[src/rtl/serial_adder_ctrl_pkg.sv]
// rtl/serial_adder_ctrl_pkg.sv - shared state encodings and default width for the serial adder
package serial_adder_ctrl_pkg;

    typedef enum logic [1:0] {
        ST_IDLE  = 2'b00,
        ST_SHIFT = 2'b01,
        ST_DONE  = 2'b10
    } sa_state_e;

    localparam int SA_DEFAULT_N = 4;

endpackage

[src/rtl/serial_adder_ctrl_full_adder.sv]
// rtl/serial_adder_ctrl_full_adder.sv - single-bit full-adder cell (module Full_adder)
module Full_adder (
    input  logic A,
    input  logic B,
    input  logic Cin,
    output logic S,
    output logic Cout
);

    assign S    = A ^ B ^ Cin;
    assign Cout = (A & B) | (Cin & (A ^ B));

endmodule

[src/rtl/serial_adder_ctrl.sv]
// rtl/serial_adder_ctrl.sv - bit-serial N-bit adder sequencer, optional subtract via SERIAL_ADD_SUB_EN
module serial_adder_ctrl
    import serial_adder_ctrl_pkg::*;
#(
    parameter int N = SA_DEFAULT_N
) (
    input  logic         clk,
    input  logic         rst,
    input  logic         start,
    input  logic [N-1:0] A,
    input  logic [N-1:0] B,
    input  logic         Cin,
`ifdef SERIAL_ADD_SUB_EN
    input  logic         Sub,
`endif
    output logic         busy,
    output logic         done,
    output logic [N-1:0] S,
    output logic         Cout
);

    localparam int CW = $clog2(N + 1);

    sa_state_e     state_q, state_d;
    logic [N-1:0]  a_sr_q, a_sr_d;
    logic [N-1:0]  b_sr_q, b_sr_d;
    logic [N-1:0]  sum_sr_q, sum_sr_d;
    logic          carry_q, carry_d;
    logic [CW-1:0] cnt_q, cnt_d;
    logic [N-1:0]  s_q, s_d;
    logic          cout_q, cout_d;

    logic fa_s;
    logic fa_co;
    logic [N-1:0] b_cap;
    logic         c_cap;

    Full_adder u_fa (
        .A    (a_sr_q[0]),
        .B    (b_sr_q[0]),
        .Cin  (carry_q),
        .S    (fa_s),
        .Cout (fa_co)
    );

    // Subtraction is A + ~B + 1, so only the captured B and initial carry differ.
`ifdef SERIAL_ADD_SUB_EN
    assign b_cap = Sub ? ~B : B;
    assign c_cap = Sub ? 1'b1 : Cin;
`else
    assign b_cap = B;
    assign c_cap = Cin;
`endif

    always_comb begin
        state_d  = state_q;
        a_sr_d   = a_sr_q;
        b_sr_d   = b_sr_q;
        sum_sr_d = sum_sr_q;
        carry_d  = carry_q;
        cnt_d    = cnt_q;
        s_d      = s_q;
        cout_d   = cout_q;
        case (state_q)
            ST_IDLE: begin
                if (start) begin
                    a_sr_d  = A;
                    b_sr_d  = b_cap;
                    carry_d = c_cap;
                    cnt_d   = '0;
                    state_d = ST_SHIFT;
                end
            end
            ST_SHIFT: begin
                sum_sr_d = (sum_sr_q >> 1) | (N'(fa_s) << (N - 1));
                carry_d  = fa_co;
                a_sr_d   = a_sr_q >> 1;
                b_sr_d   = b_sr_q >> 1;
                cnt_d    = cnt_q + CW'(1);
                // Results load on entry to DONE so they are already valid while done is high.
                if (cnt_q == CW'(N - 1)) begin
                    s_d     = sum_sr_d;
                    cout_d  = fa_co;
                    state_d = ST_DONE;
                end
            end
            ST_DONE: begin
                state_d = ST_IDLE;
            end
            default: begin
                state_d = ST_IDLE;
            end
        endcase
    end

    always_ff @(posedge clk) begin
        if (rst) begin
            state_q  <= ST_IDLE;
            a_sr_q   <= '0;
            b_sr_q   <= '0;
            sum_sr_q <= '0;
            carry_q  <= 1'b0;
            cnt_q    <= '0;
            s_q      <= '0;
            cout_q   <= 1'b0;
        end else begin
            state_q  <= state_d;
            a_sr_q   <= a_sr_d;
            b_sr_q   <= b_sr_d;
            sum_sr_q <= sum_sr_d;
            carry_q  <= carry_d;
            cnt_q    <= cnt_d;
            s_q      <= s_d;
            cout_q   <= cout_d;
        end
    end

    assign busy = (state_q != ST_IDLE);
    assign done = (state_q == ST_DONE);
    assign S    = s_q;
    assign Cout = cout_q;

endmodule
[config.mk]
export PLATFORM = asap7
export DESIGN_NAME = serial_adder_ctrl
export DESIGN_NICKNAME = d
export VERILOG_FILES = /design/src/rtl/serial_adder_ctrl_pkg.sv /design/src/rtl/serial_adder_ctrl_full_adder.sv /design/src/rtl/serial_adder_ctrl.sv
export SDC_FILE = /design/constraint.sdc
export NUM_CORES = 1
export LEC_CHECK = 0
export BUFFER_PORTS_ARGS = -buffer_cell BUFx4_ASAP7_75t_R
export CORE_MARGIN = 1
export CORE_UTILIZATION = 55
export CORNER = TC
export DETAILED_ROUTE_END_ITERATION = 8
export GPL_ROUTABILITY_DRIVEN = 0
export PLACE_DENSITY_LB_ADDON = 0.05
export SYNTH_ARGS = -nofsm -noshare
export SYNTH_HDL_FRONTEND = slang
export SYNTH_HIERARCHICAL = 1
export SYNTH_MINIMUM_KEEP_SIZE = 0
export SYNTH_SLANG_ARGS = --single-unit
[constraint.sdc]
# times in ps, capacitances in fF
create_clock -name clk -period 310 [get_ports clk]
set_input_delay 15.5 -clock clk [delete_from_list [all_inputs] [get_ports clk]]
set_output_delay 15.5 -clock clk [all_outputs]
set_load 0.5 [all_outputs]
Word level (Yosys, flattened, before mapping). Cells that the tools add are included.

Magnitude comparators: 0. Bitwise operators: 6. Shifts and indexed selects: 0. Add/subtract/negate cells: 1. Reduce and logical (&&, ||, !) cells: 6. Equal/unequal tests: 5. Multiplexer cells: 11. Div/mod/pow operators: 0. Multiply operators: 0.

Operators by type and width (number): $pmux 4 s2 (2); $mux 4 (2); $pmux 3 s2 (1); $reduce_and 2->1 (3); $mux 2 (2); $ne 2x2->1 const B (2); $or 3x4->4 (1); $pmux 2 s2 (1); $reduce_bool 2->1 (2); $add 3x1->3 const B (1); $eq 3x2->1 const B (1); $mux 3 (1); $and 1x1->1 (2); $eq 2x1->1 const B (1); $eq 2x2->1 const B (1); $logic_not 2->1 (1); $pmux 1 s2 (1); $xor 1x1->1 (2); $mux 1 (1); $or 1x1->1 (1).

Logic and storage cells: 37. Input port bits: 12. ROM bits: 0. Bits in latches: 0. RAM bits: 0. Register bits after elaboration: 23. Output and inout port bits: 7. Memories kept: 0.

Longest topological paths before layout. Gate-level depths: netlist of the first run.

Depth after elaboration: 4. Mapped depth: 6. Mapped depth without buffers: 6.

Cells and area by module. The synthesis of the first run kept the hierarchy.

By module, submodules not included: serial_adder_ctrl (instances 1, sequential area each 6.415 µm², area an instance 14.653 µm², cells an instance 108); Full_adder (instances 1, sequential area each 0.000 µm², area an instance 0.350 µm², cells an instance 3).

Worst setup path before layout of the first run. Ideal clock, no wire load.

Path kind: register to register. Start: reg state_q[0]. End: reg sum_sr_q[1]. Clock period less this slack: 226.7 ps. Arrival time: 206.6 ps. Required time: 289.9 ps. Library setup time: 20.1 ps. Slack: 83.3 ps. Stages on the path, launching flop included: 5. Cells stage by stage: DFFHQNx1 > INVx1 > NAND2x1 > BUFx4f > OA211x2.

Cells in the longest elaborated chain, start to end: 1.

Ends and longest elaborated chain: start, declared (line serial_adder_ctrl.sv:24) `sa_state_e state_q, state_d;`; start signal, assigned (line serial_adder_ctrl.sv:107) `state_q <= state_d;`; $eq 2x1->1 (line serial_adder_ctrl.sv:64) `case (state_q)`; end signal, assigned (line serial_adder_ctrl.sv:110) `sum_sr_q <= sum_sr_d;`; end, declared (line serial_adder_ctrl.sv:27) `logic [N-1:0] sum_sr_q, sum_sr_d;`.

Every way passes these cells. A chain may end at the register's enable or synchronous reset.

Worst setup path in the final report of the first run.
Start: reg state_q[1]. End: reg cout_q (netlist: Cout).

Cells in the longest elaborated chain, start to end: 2.

Ends and longest elaborated chain: $eq 2x1->1 (line serial_adder_ctrl.sv:64); $reduce_and 2->1 (no source line); end signal, assigned (line serial_adder_ctrl.sv:114) `cout_q <= cout_d;`; end, declared (line serial_adder_ctrl.sv:31) `logic cout_q, cout_d;`.

Every way passes these cells.

==> results_tabular.tex, run 1 <==
\begin{tabular}{lr}
\hline
Metric & Value \\
\hline
\multicolumn{2}{l}{\textbf{Power and ir drop}} \\
Power density cells & 8590 nW/µm² \\
Leakage power summed over all cells & 15.0 nW \\
Proportion of power drawn by flip-flops and latches & between 50\% and 60\% \\
Power Internal & between 0.0001 and 0.00015 W \\
Share of total power consumed by net switching & between 20\% and 30\% \\
Comb pwr share & between 10\% and 20\% \\
Total power draw & between 0.00015 and 0.0002 W \\
Net switching power & slightly above 0.00004 W \\
Worst ir drop on vdd & just under 0.004 V \\
Clock Power Share & 22.2\% \\
\multicolumn{2}{l}{\textbf{Global route}} \\
Maximum number of pins on one net before global-route repair & 19 \\
Global-route wire length before repair & approximately 400 µm \\
Global-route usage over all layers & approximately 6\% \\
Overflow left after global routing & 0 \\
Via count of the first global-routing pass & between 900 and 1,000 \\
\multicolumn{2}{l}{\textbf{Timing}} \\
Setup repair after global routing missed its margin & no \\
Worst slew margin relative to its limit & about 54\% \\
Final critical path time including I/O delays and setup & between 200 and 300 ps \\
Final-layout setup total negative slack & 0 ps \\
Post-route fraction of the period consumed by the critical path & 85.0\% \\
Highest achievable clock rate & between 3 and 4 GHz \\
Measured slew at the worst slew-check pin & 147 ps \\
Final-report setup violation count & 0 \\
Final Hold Vio Count & 0 \\
Final max-slew violation count & 0 \\
Final setup slack of the worst path & 46.5 ps \\
Clock Skew & roughly 4.0 ps \\
\multicolumn{2}{l}{\textbf{Critical path}} \\
Longest individual stage delay on the worst path & between 90 and 100 ps \\
Worst-path maximum fanout & 12 \\
Data required time of the critical path & about 350 ps \\
Data arrival at the endpoint of the critical path & 299 ps \\
FF-to-FF End & Cout \\
Library cell contributing the largest single delay on the critical path & DFFHQNx1\_ASAP7\_75t\_R \\
Worst setup slack for register-to-register paths & 46 ps \\
Startpoint type of the worst setup path & flip-flop \\
Startpoint of the most critical register-to-register path & state\_q[1] \\
Depth of the worst register-to-register path & 4 \\
Kind of end point of the critical path & flip-flop \\
Cell-by-cell listing of the critical path & INVx3, OR5x1, NAND2x1, OA211x2 \\
Crit path kind & reg -> reg \\
\multicolumn{2}{l}{\textbf{Drt}} \\
Vias per cell & about 5.9 \\
Final routed DRC violation total & 0 \\
Drt initial violations & 27 \\
Antenna violation net count after detailed routing & 0 \\
Total via count in the routed design & 1,005 \\
Routed len/inst & about 1.4 µm \\
Count of TritonRoute iterations in the first routing pass & 4 \\
Detailed-route wire length & between 200 and 250 µm \\
\multicolumn{2}{l}{\textbf{Clocking}} \\
Clock transition at the registers of the reported paths & about 36 ps \\
Number of sinks handled by clock tree synthesis & 22 \\
Post-CTS Setup Repair Bufs & 0 \\
Clk root buf & BUFx2\_ASAP7\_75t\_R \\
Maximum root-to-sink buffer count & 2 \\
CTS tree & built \\
H-tree lvl count & 1 \\
Post-CTS Hold Fix Bufs & 6 \\
Clock insertion delay at the later pin of the skew report & 47 ps \\
Clock buffers created by TritonCTS & 3 \\
Resize count post-CTS & 0 \\
\multicolumn{2}{l}{\textbf{Yosys}} \\
Most area-hungry cell type in the Yosys netlist & DFFHQNx1\_ASAP7\_75t\_R \\
Avg Cell Area, Syn & between 0.1 and 0.15 µm² \\
Biggest area contributors in the synthesized netlist & DFFHQNx1\_ASAP7\_75t\_R 43\%, AOI221x1\_ASAP7\_75t\_R 9.5\%, NAND2x1\_ASAP7\_75t\_R 8.2\% \\
Syn nets & approximately 120 \\
Async set-reset flop share out of synthesis & 0\% \\
Number of distinct library cells after synthesis & 21 \\
Synthesized area & 15.0 µm² \\
Register bit total from synthesis & 22 \\
Share of the synthesized area in the top cell type & between 40\% and 50\% \\
Most common flop cell mapped by yosys & DFFHQNx1\_ASAP7\_75t\_R \\
Post-synthesis instance total & about 110 \\
Sequential-to-total area share from yosys stat & 42.8\% \\
Yosys synthesis warning count & 33 \\
\multicolumn{2}{l}{\textbf{Placed design}} \\
Detail Placement HPWL & 169 µm \\
Count of input and output buffers & 18 \\
Post-place setup slack & 50.2 ps \\
\multicolumn{2}{l}{\textbf{Final layout}} \\
Layout area overhead & 20.4\% \\
Proportion of layout cells with a drive suffix above 1 & 39.1\% \\
Total Nets Final & $\sim$150 \\
Final core occ & between 60 and 70\% \\
Diode insertion count for antenna repair & 0 \\
\multicolumn{2}{l}{\textbf{Floorplanning}} \\
Floorplan row count & 19 \\
Initial Util & 56.4\% \\
Die width & about 7.2 µm \\
Io pins & 19 \\
Die Y & roughly 7.2 µm \\
Die outline area & around 52 µm² \\
Core area & roughly 27 µm² \\
\multicolumn{2}{l}{\textbf{Min path}} \\
Hold path startpoint & A[2] \\
Class of the most critical hold timing path & in -> reg \\
Worst hold path stage count & 3 \\
Worst hold path endpoint & a\_sr\_q[2] \\
\multicolumn{2}{l}{\textbf{Flow run}} \\
Max-cap violation count & 0 \\
\multicolumn{2}{l}{\textbf{Status}} \\
Run status & finished clean \\
\hline
\end{tabular}
-- cells in the mapped netlist, types with 2 or more instances --
| cell type | instances |
|---|---|
| OR3x1_ASAP7_75t_R | 2 |
| INVx3_ASAP7_75t_R | 3 |
| INVx1_ASAP7_75t_R | 19 |
| AND3x1_ASAP7_75t_R | 2 |
| NAND2x1_ASAP7_75t_R | 14 |
| NOR2x1_ASAP7_75t_R | 2 |
| AND2x2_ASAP7_75t_R | 3 |
| BUFx6f_ASAP7_75t_R | 2 |
| AO22x1_ASAP7_75t_R | 2 |
| DFFHQNx1_ASAP7_75t_R | 22 |
| OAI21x1_ASAP7_75t_R | 2 |
| AOI221x1_ASAP7_75t_R | 7 |
| OA211x2_ASAP7_75t_R | 9 |
| AOI21x1_ASAP7_75t_R | 2 |
| OA21x2_ASAP7_75t_R | 9 |
| BUFx2_ASAP7_75t_R | 3 |
| AO21x1_ASAP7_75t_R | 4 |
-- layout by cell type, fill, tap and decap left out --
master,instances
AND2x2_ASAP7_75t_R,3
AND3x1_ASAP7_75t_R,2
AO21x1_ASAP7_75t_R,4
AO22x1_ASAP7_75t_R,2
AOI21x1_ASAP7_75t_R,2
AOI221x1_ASAP7_75t_R,7
BUFx2_ASAP7_75t_R,9
BUFx3_ASAP7_75t_R,1
BUFx4_ASAP7_75t_R,18
DFFHQNx1_ASAP7_75t_R,22
FAx1_ASAP7_75t_R,1
INVx1_ASAP7_75t_R,19
INVx3_ASAP7_75t_R,3
NAND2x1_ASAP7_75t_R,14
NOR2x1_ASAP7_75t_R,2
OA211x2_ASAP7_75t_R,9
OA21x2_ASAP7_75t_R,9
OAI21x1_ASAP7_75t_R,2
OR3x1_ASAP7_75t_R,2
OR4x1_ASAP7_75t_R,1
OR5x1_ASAP7_75t_R,1
-- kinds of logic after synthesis --
kind of cell             Yosys count  synth area share [%]
AO/OA/AOI/OAI                     35                  29.8
buffers and inverters             28                  11.2
adder cells (fa/ha/maj)            1                  1.36
flip-flops                        22                  42.8
AND/OR/NAND/NOR                   25                  14.9
-- registers in the layout, indices dropped and copies added (netlist names) --
register	count
Cout	1
S	4
a_sr_q	4
b_sr_q	4
carry_q	1
cnt_q	3
state_q	2
sum_sr_q	3
-- power by group through the flow --
stage	sequential, W	combinational (W)	clock [W]
after global placement	0.0000954	0.0000275	0
final	0.0000918	0.0000289	0.0000345
after CTS	0.0000918	0.0000291	0.0000347
after detailed placement	0.0000954	0.0000278	0
after floorplan	0.0000950	0.0000218	0
after global routing	0.0000920	0.0000305	0.0000365
-- layout make-up --
class	count	area, µm²
well taps	38	1.11
multi-input cells	61	6.91
repair buffers	25	2.36
inverters	22	1.05
fillers	145	8.53
flip-flops and latches	22	6.42
clock buffers	3	0.219
-- routing by layer --
layer	vias to the layer above	part of all wire, %	global-route usage, %	wire, µm
M1	417	-	-	-
M2	528	38	13.6	87
M3	46	50	11.0	115
M4	14	8.2	2.21	19
M5	0	3.5	2.26	8
M6	0	0	0	0
M7	-	0	0	0
-- worst max-delay path by stage --
| stage | cells past startpoint | from | end | slack (ps) |
|---|---|---|---|---|
| floorplan | 4 | state_q[0] | sum_sr_q[1] | 83 |
| global placement | 4 | state_q[1] | S[3] | 51 |
| detailed placement | 4 | state_q[1] | S[2] | 50 |
| CTS | 4 | state_q[1] | Cout | 47 |
| global route | 4 | state_q[0] | a_sr_q[2] | 35 |
| finish | 4 | state_q[1] | Cout | 46 |
-- worst max-delay path, delay by kind of cell (launching register included) --
kind,cells,cell delay (ps)
AOI/OAI and AO/OA,1,29
buffers and inverters,1,16
DFF,1,95
and+or+nand+nor,2,109
-- per-stage QoR --
stage / area [µm²] / hold WS, ps / std cells
4_1_cts: 18.1 / 0.433 / 171
2_1_floorplan: 15.0 / 13.6 / 111
3_3_place_gp: 17.4 / 47.0 / 162
3_5_place_dp: 17.4 / 47.2 / 162
6_report: 18.1 / 0.180 / 171
5_1_grt: 18.1 / 0.347 / 171
Power figures use the tool's default switching activity.
==> inputs of run 2 (changes only) <==
==> constraint.sdc (replaced) <==
# times in ps, capacitances in fF
create_clock -name clk -period 310 [get_ports clk]
set_input_delay 0 -clock clk [delete_from_list [all_inputs] [get_ports clk]]
set_output_delay 0 -clock clk [all_outputs]
set_load 0.5 [all_outputs]
==> results_tabular.tex, run 2 (same netlist as run 1, synthesis figures left out) <==
\begin{tabular}{lr}
\hline
Metric & Value \\
\hline
\multicolumn{2}{l}{\textbf{Global route}} \\
Global-route usage over all layers & 6.10\% (was 5.92\%) \\
Overflow left after global routing & 0 (unchanged) \\
Maximum number of pins on one net before global-route repair & 19 (unchanged) \\
Via count of the first global-routing pass & 978 (was 960) \\
Global-route wire length before repair & 412 µm (was 400 µm) \\
\multicolumn{2}{l}{\textbf{Timing}} \\
Final critical path time including I/O delays and setup & 263 ps (was 264 ps) \\
Final Hold Vio Count & 0 (unchanged) \\
Clock Skew & 3.54 ps (was 4.03 ps) \\
Worst slew margin relative to its limit & 54.6\% (was 54.1\%) \\
Highest achievable clock rate & 3.80 GHz (was 3.79 GHz) \\
Final-layout setup total negative slack & 0 ps (unchanged) \\
Measured slew at the worst slew-check pin & 145 ps (was 147 ps) \\
Setup repair after global routing missed its margin & no (unchanged) \\
Final max-slew violation count & 0 (unchanged) \\
Final setup slack of the worst path & 47.0 ps (was 46.5 ps) \\
Post-route fraction of the period consumed by the critical path & 84.8\% (was 85.0\%) \\
Final-report setup violation count & 0 (unchanged) \\
\multicolumn{2}{l}{\textbf{Final layout}} \\
Diode insertion count for antenna repair & 0 (unchanged) \\
Proportion of layout cells with a drive suffix above 1 & 41.7\% (was 39.1\%) \\
Layout area overhead & 23.3\% (was 20.4\%) \\
Leading cell types in the layout, fill and taps excluded & 22 x DFFHQNx1\_ASAP7\_75t\_R, 19 x INVx1\_ASAP7\_75t\_R, 18 x BUFx4\_ASAP7\_75t\_R (unchanged) \\
Total Nets Final & 154 (was 148) \\
Leading cell type in the layout, fill and taps excluded & DFFHQNx1\_ASAP7\_75t\_R (unchanged) \\
\multicolumn{2}{l}{\textbf{Clocking}} \\
Post-CTS Hold Fix Bufs & 11 (was 6) \\
Clock transition at the registers of the reported paths & 35 ps (was 36 ps) \\
H-tree lvl count & 1 (unchanged) \\
Clock insertion delay at the later pin of the skew report & 47 ps (about the same) \\
Maximum root-to-sink buffer count & 2 (unchanged) \\
Post-CTS Setup Repair Bufs & 0 (unchanged) \\
CTS tree & built (unchanged) \\
Clock buffers created by TritonCTS & 3 (unchanged) \\
Number of sinks handled by clock tree synthesis & 22 (unchanged) \\
Clk root buf & BUFx2\_ASAP7\_75t\_R (unchanged) \\
Resize count post-CTS & 0 (unchanged) \\
\multicolumn{2}{l}{\textbf{Power and ir drop}} \\
Worst ir drop on vdd & 0.00392 V (was 0.00394 V) \\
Share of total power consumed by net switching & 26.6\% (was 26.8\%) \\
Leakage power summed over all cells & 15.4 nW (was 15.0 nW) \\
Net switching power & 0.0000415 W (about the same) \\
Proportion of power drawn by flip-flops and latches & 58.8\% (was 59.2\%) \\
Power density cells & 8430 nW/µm² (was 8590 nW/µm²) \\
Clock Power Share & 21.9\% (was 22.2\%) \\
Power Internal & 0.000115 W (was 0.000114 W) \\
Comb pwr share & 19.3\% (was 18.6\%) \\
\multicolumn{2}{l}{\textbf{Floorplanning}} \\
Die outline area & 52.2 µm² (unchanged) \\
Io pins & 19 (unchanged) \\
Floorplan row count & 19 (unchanged) \\
Core area & 26.6 µm² (unchanged) \\
Die width & 7.22 µm (unchanged) \\
Initial Util & 56.4\% (unchanged) \\
Die Y & 7.22 µm (unchanged) \\
\multicolumn{2}{l}{\textbf{Drt}} \\
Antenna violation net count after detailed routing & 0 (unchanged) \\
Routed len/inst & 1.36 µm (was 1.35 µm) \\
Final routed DRC violation total & 0 (unchanged) \\
Detailed-route wire length & 240 µm (was 231 µm) \\
Count of TritonRoute iterations in the first routing pass & 3 (was 4) \\
Vias per cell & 5.68 (was 5.88) \\
Drt initial violations & 25 (was 27) \\
Total via count in the routed design & 1,005 (unchanged) \\
\multicolumn{2}{l}{\textbf{Critical path}} \\
Capture point of the critical path & Cout (unchanged) \\
Data arrival at the endpoint of the critical path & 298 ps (was 299 ps) \\
Startpoint type of the worst setup path & flip-flop (unchanged) \\
Worst setup slack for register-to-register paths & 47 ps (was 46 ps) \\
Critical path launch point & state\_q[1] (unchanged) \\
Worst-path maximum fanout & 12 (unchanged) \\
Data required time of the critical path & 345 ps (about the same) \\
FF-to-FF End & Cout (unchanged) \\
Crit path kind & reg -> reg (unchanged) \\
Kind of end point of the critical path & flip-flop (unchanged) \\
Startpoint of the most critical register-to-register path & state\_q[1] (unchanged) \\
Depth of the worst register-to-register path & 4 (unchanged) \\
\multicolumn{2}{l}{\textbf{Min path}} \\
Class of the most critical hold timing path & in -> reg (unchanged) \\
\multicolumn{2}{l}{\textbf{Status}} \\
Run status & finished clean (unchanged) \\
\multicolumn{2}{l}{\textbf{Placed design}} \\
Post-place setup slack & 50.2 ps (unchanged) \\
Count of input and output buffers & 18 (unchanged) \\
Detail Placement HPWL & 169 µm (unchanged) \\
\multicolumn{2}{l}{\textbf{Flow run}} \\
Max-cap violation count & 0 (unchanged) \\
\hline
\end{tabular}
==> run 2: cell types whose count changed in the layout (fill, tap and decap cells not counted), sizes merged <==
cell,previous run,this run
BUF,28,34
==> run 2: per-layer routing <==
layer  up-vias  GRT usage, %  routed length [µm]
M6           0             0                   0
M5           0          2.26                   7
M4          11          2.05                  18
M1         429             -                   -
M3          38          11.8                 124
M2         527          13.8                  89
M7           -             0                   0
==> run 2: power by group through the flow <==
| stage | logic [W] | registers (W) | clock network [W] |
|---|---|---|---|
| floorplan | 0.0000218 | 0.0000950 | 0 |
| global placement | 0.0000275 | 0.0000954 | 0 |
| detailed placement | 0.0000278 | 0.0000954 | 0 |
| CTS | 0.0000302 | 0.0000918 | 0.0000347 |
| global route | 0.0000318 | 0.0000920 | 0.0000365 |
| finish | 0.0000301 | 0.0000918 | 0.0000341 |
==> run 2: stage by stage <==
| step | cells | hold WS (ps) | total power, W | instance area [µm²] | utilization (%) |
|---|---|---|---|---|---|
| after global routing | 177 | 1.18 | 0.000160 | 18.5 | 69.6 |
| final | 177 | 1.83 | 0.000156 | 18.5 | 69.6 |
| after global placement | 162 | 31.5 | 0.000123 | 17.4 | 65.5 |
| after floorplan | 111 | -1.89 | 0.000117 | 15.0 | - |
| after detailed placement | 162 | 31.7 | 0.000123 | 17.4 | 65.5 |
| after CTS | 176 | 0.423 | 0.000157 | 18.4 | 69.3 |
==> run 2: worst min-delay path by stage <==
stage               startpoint         to  slack, ps  cells after the start
global placement           rst   cnt_q[2]         31                      2
CTS                        Cin    carry_q        0.4                      4
global route              A[0]  a_sr_q[0]          1                      4
floorplan                  rst    carry_q         -2                      1
finish                    B[1]  b_sr_q[1]          2                      4
detailed placement         rst   cnt_q[2]         32                      2
==> run 2: final cells by class <==
type,count,area [µm²]
Fill cell,140,8.09
Multi-Input combinational cell,61,6.91
Clock buffer,3,0.219
Timing Repair Buffer,31,2.80
Inverter,22,1.05
Tap cell,38,1.11
Sequential cell,22,6.42
==> run 2: worst max-delay path, cell delays in order (launching register included) <==
cell	delay, ps
DFFHQNx1_ASAP7_75t_R	95
INVx3_ASAP7_75t_R	16
OR5x1_ASAP7_75t_R	86
NAND2x1_ASAP7_75t_R	23
OA211x2_ASAP7_75t_R	29
==> inputs of run 3 (changes only) <==
--- a/config.mk
+++ b/config.mk
@@ -5,6 +5,7 @@
 export SDC_FILE = /design/constraint.sdc
 export NUM_CORES = 1
 export LEC_CHECK = 0
+export ABC_AREA = 1
 export BUFFER_PORTS_ARGS = -buffer_cell BUFx4_ASAP7_75t_R
 export CORE_MARGIN = 1
 export CORE_UTILIZATION = 55
==> constraint.sdc (replaced) <==
# times in ps, capacitances in fF
create_clock -name clk -period 260 [get_ports clk]
set_input_delay 0 -clock clk [delete_from_list [all_inputs] [get_ports clk]]
set_output_delay 0 -clock clk [all_outputs]
set_load 0.5 [all_outputs]
==> results_tabular.tex, run 3 <==
\begin{tabular}{lr}
\hline
Metric & Value \\
\hline
\multicolumn{2}{l}{\textbf{Clocking}} \\
Clock buffers created by TritonCTS & 3 (unchanged) \\
Clock transition at the registers of the reported paths & 35 ps (about the same) \\
Clk root buf & BUFx2\_ASAP7\_75t\_R (unchanged) \\
Post-CTS Setup Repair Bufs & 0 (unchanged) \\
CTS tree & built (unchanged) \\
H-tree lvl count & 1 (unchanged) \\
Number of sinks handled by clock tree synthesis & 22 (unchanged) \\
Maximum root-to-sink buffer count & 2 (unchanged) \\
Clock insertion delay at the later pin of the skew report & 47 ps (about the same) \\
\multicolumn{2}{l}{\textbf{Status}} \\
Run status & finished clean (unchanged) \\
\multicolumn{2}{l}{\textbf{Critical path}} \\
Data arrival at the endpoint of the critical path & 274 ps (was 298 ps) \\
Crit path kind & reg -> reg (unchanged) \\
Kind of end point of the critical path & flip-flop (unchanged) \\
Worst-path maximum fanout & 10 (was 12) \\
Data required time of the critical path & 308 ps (was 345 ps) \\
Startpoint type of the worst setup path & flip-flop (unchanged) \\
\multicolumn{2}{l}{\textbf{Timing}} \\
Final-layout setup total negative slack & 0 ps (unchanged) \\
Final max-slew violation count & 0 (unchanged) \\
Final-report setup violation count & 0 (unchanged) \\
Measured slew at the worst slew-check pin & 93.3 ps (was 145 ps) \\
Highest achievable clock rate & 4.42 GHz (was 3.80 GHz) \\
Worst slew margin relative to its limit & 70.8\% (was 54.6\%) \\
Post-route fraction of the period consumed by the critical path & 87.1\% (was 84.8\%) \\
Final critical path time including I/O delays and setup & 226 ps (was 263 ps) \\
Setup repair after global routing missed its margin & no (unchanged) \\
Post-route worst hold slack & 4.41 ps (was 1.83 ps) \\
Final Hold Vio Count & 0 (unchanged) \\
Clock Skew & 3.83 ps (was 3.54 ps) \\
\multicolumn{2}{l}{\textbf{Drt}} \\
Antenna violation net count after detailed routing & 0 (unchanged) \\
Drt initial violations & 44 (was 25) \\
Detailed-route wire length & 263 µm (was 240 µm) \\
Total via count in the routed design & 1,169 (was 1,005) \\
Count of TritonRoute iterations in the first routing pass & 2 (was 3) \\
Vias per cell & 5.54 (was 5.68) \\
Final routed DRC violation total & 0 (unchanged) \\
Routed len/inst & 1.25 µm (was 1.36 µm) \\
\multicolumn{2}{l}{\textbf{Yosys}} \\
Number of distinct library cells after synthesis & 21 (unchanged) \\
Most common flop cell mapped by yosys & DFFHQNx1\_ASAP7\_75t\_R (unchanged) \\
Most frequent cells after synthesis & 22 x DFFHQNx1\_ASAP7\_75t\_R, 22 x INVx1\_ASAP7\_75t\_R, 20 x AOI21x1\_ASAP7\_75t\_R, 17 x OAI21x1\_ASAP7\_75t\_R, 10 x NAND2x1\_ASAP7\_75t\_R (was 22 x DFFHQNx1\_ASAP7\_75t\_R, 19 x INVx1\_ASAP7\_75t\_R, 14 x NAND2x1\_ASAP7\_75t\_R, 9 x OA211x2\_ASAP7\_75t\_R, 9 x OA21x2\_ASAP7\_75t\_R) \\
Share of the synthesized area in the top cell type & 38.3\% (was 42.8\%) \\
Post-synthesis instance total & 130 (was 111) \\
Synthesized area & 16.8 µm² (was 15.0 µm²) \\
Sequential-to-total area share from yosys stat & 38.3\% (was 42.8\%) \\
Yosys synthesis warning count & 33 (unchanged) \\
Async set-reset flop share out of synthesis & 0\% (unchanged) \\
Register bit total from synthesis & 22 (unchanged) \\
Syn nets & 143 (was 124) \\
Biggest area contributors in the synthesized netlist & DFFHQNx1\_ASAP7\_75t\_R 38\%, AOI21x1\_ASAP7\_75t\_R 14\%, OAI21x1\_ASAP7\_75t\_R 12\% (was DFFHQNx1\_ASAP7\_75t\_R 43\%, AOI221x1\_ASAP7\_75t\_R 9.5\%, NAND2x1\_ASAP7\_75t\_R 8.2\%) \\
Most area-hungry cell type in the Yosys netlist & DFFHQNx1\_ASAP7\_75t\_R (unchanged) \\
Avg Cell Area, Syn & 0.129 µm² (was 0.135 µm²) \\
\multicolumn{2}{l}{\textbf{Final layout}} \\
Total Nets Final & 186 (was 154) \\
Diode insertion count for antenna repair & 0 (unchanged) \\
Final core occ & 72.5\% (was 69.6\%) \\
Leading cell types in the layout, fill and taps excluded & 25 x BUFx2\_ASAP7\_75t\_R, 22 x DFFHQNx1\_ASAP7\_75t\_R, 22 x INVx1\_ASAP7\_75t\_R (was 22 x DFFHQNx1\_ASAP7\_75t\_R, 19 x INVx1\_ASAP7\_75t\_R, 18 x BUFx4\_ASAP7\_75t\_R) \\
Proportion of layout cells with a drive suffix above 1 & 35.7\% (was 41.7\%) \\
Layout area overhead & 27.4\% (was 23.3\%) \\
Leading cell type in the layout, fill and taps excluded & BUFx2\_ASAP7\_75t\_R (was DFFHQNx1\_ASAP7\_75t\_R) \\
\multicolumn{2}{l}{\textbf{Global route}} \\
Overflow left after global routing & 0 (unchanged) \\
Maximum number of pins on one net before global-route repair & 14 (was 19) \\
Via count of the first global-routing pass & 1,184 (was 978) \\
Global-route usage over all layers & 6.14\% (was 6.10\%) \\
Global-route wire length before repair & 462 µm (was 412 µm) \\
\multicolumn{2}{l}{\textbf{Power and ir drop}} \\
Leakage power summed over all cells & 17.6 nW (was 15.4 nW) \\
Worst ir drop on vdd & 0.00612 V (was 0.00392 V) \\
Power density cells & 9320 nW/µm² (was 8430 nW/µm²) \\
\multicolumn{2}{l}{\textbf{Floorplanning}} \\
Die outline area & 56.5 µm² (was 52.2 µm²) \\
Io pins & 19 (unchanged) \\
Initial Util & 56.9\% (was 56.4\%) \\
Core area & 29.5 µm² (was 26.6 µm²) \\
Die Y & 7.52 µm (was 7.22 µm) \\
Die width & 7.52 µm (was 7.22 µm) \\
Floorplan row count & 20 (was 19) \\
\multicolumn{2}{l}{\textbf{Placed design}} \\
Count of input and output buffers & 18 (unchanged) \\
Detail Placement HPWL & 191 µm (was 169 µm) \\
\multicolumn{2}{l}{\textbf{Min path}} \\
Class of the most critical hold timing path & in -> reg (unchanged) \\
\multicolumn{2}{l}{\textbf{Flow run}} \\
Max-cap violation count & 0 (unchanged) \\
\hline
\end{tabular}
-- run 3: cell types whose count changed after synthesis, moves of 2 or more --
cell and change:
AOI21x1_ASAP7_75t_R +18, OAI21x1_ASAP7_75t_R +15, OA211x2_ASAP7_75t_R -9, AOI221x1_ASAP7_75t_R -7, NAND3x1_ASAP7_75t_R +5, NAND2x1_ASAP7_75t_R -4, AND2x2_ASAP7_75t_R -3, INVx1_ASAP7_75t_R +3
INVx2_ASAP7_75t_R +3, NOR2x1_ASAP7_75t_R +3, OA21x2_ASAP7_75t_R -3, AND3x1_ASAP7_75t_R -2, AO22x1_ASAP7_75t_R -2, OR2x4_ASAP7_75t_R +2
-- run 3: report_power, final --
part           switching (W)  internal [W]
clock network      0.0000287     0.0000121
registers         0.00000384      0.000106
logic              0.0000274     0.0000208
-- run 3: metrics by stage --
step	worst slack [ps]	total power [W]	cell area, µm²	std cells
final	33.5	0.000199	21.3	211
after global routing	25.1	0.000205	21.3	211
after CTS	35.6	0.000200	21.3	211
after detailed placement	46.7	0.000157	19.5	186
after global placement	50.9	0.000157	19.5	186
after floorplan	62.1	0.000150	16.8	130
-- run 3: what timing repair did --
item	4_1_cts	5_1_grt
hold buffers	22	0
hold endpoints to repair	21	0
resized for setup	0	0
-- run 3: cell type report --
| cell class | count | area (µm²) |
|---|---|---|
| multi-input combinational | 75 | 8.49 |
| fill | 154 | 8.11 |
| sequential | 22 | 6.42 |
| timing repair buffer | 43 | 3.70 |
| inverter | 28 | 1.36 |
| tap | 40 | 1.17 |
| clock buffer | 3 | 0.219 |
-- run 3: path summary, 6_finish.rpt --
path	slack, ps	endpoint	from	cells after the start
setup / recovery	34	cnt_q[2]	state_q[0]	7
hold reg to reg	52	sum_sr_q[1]	sum_sr_q[2]	1
hold / removal	4	state_q[0]	rst	4
setup reg to reg	34	cnt_q[2]	state_q[0]	7
-- run 3: metal layers --
metal,global-route usage [%],wire (µm),vias up
M1,-,-,494
M2,13.2,102,621
M3,12.3,134,41
M4,2.23,17,13
M5,2.28,9,0
M6,0,0,0
M7,0,0,-
-- run 3: cell families (layout without fill, tap and decap cells) --
| group | count (synthesis) | in the layout | synth area share (%) |
|---|---|---|---|
| adder cells (fa/ha/maj) | 1 | 1 | 1.22 |
| AND/OR/NAND/NOR | 26 | 26 | 16.9 |
| buffers and inverters | 33 | 74 | 11.1 |
| AO/OA/AOI/OAI | 48 | 48 | 32.6 |
| flip-flops | 22 | 22 | 38.3 |
-- run 3: worst max-delay path: stages (launching register included) --
cell	delay (ps)
DFFHQNx1_ASAP7_75t_R	71
INVx2_ASAP7_75t_R	22
NAND2x2_ASAP7_75t_R	20
BUFx3_ASAP7_75t_R	36
NOR2x1_ASAP7_75t_R	23
OAI21x1_ASAP7_75t_R	18
OAI21x1_ASAP7_75t_R	13
BUFx2_ASAP7_75t_R	21
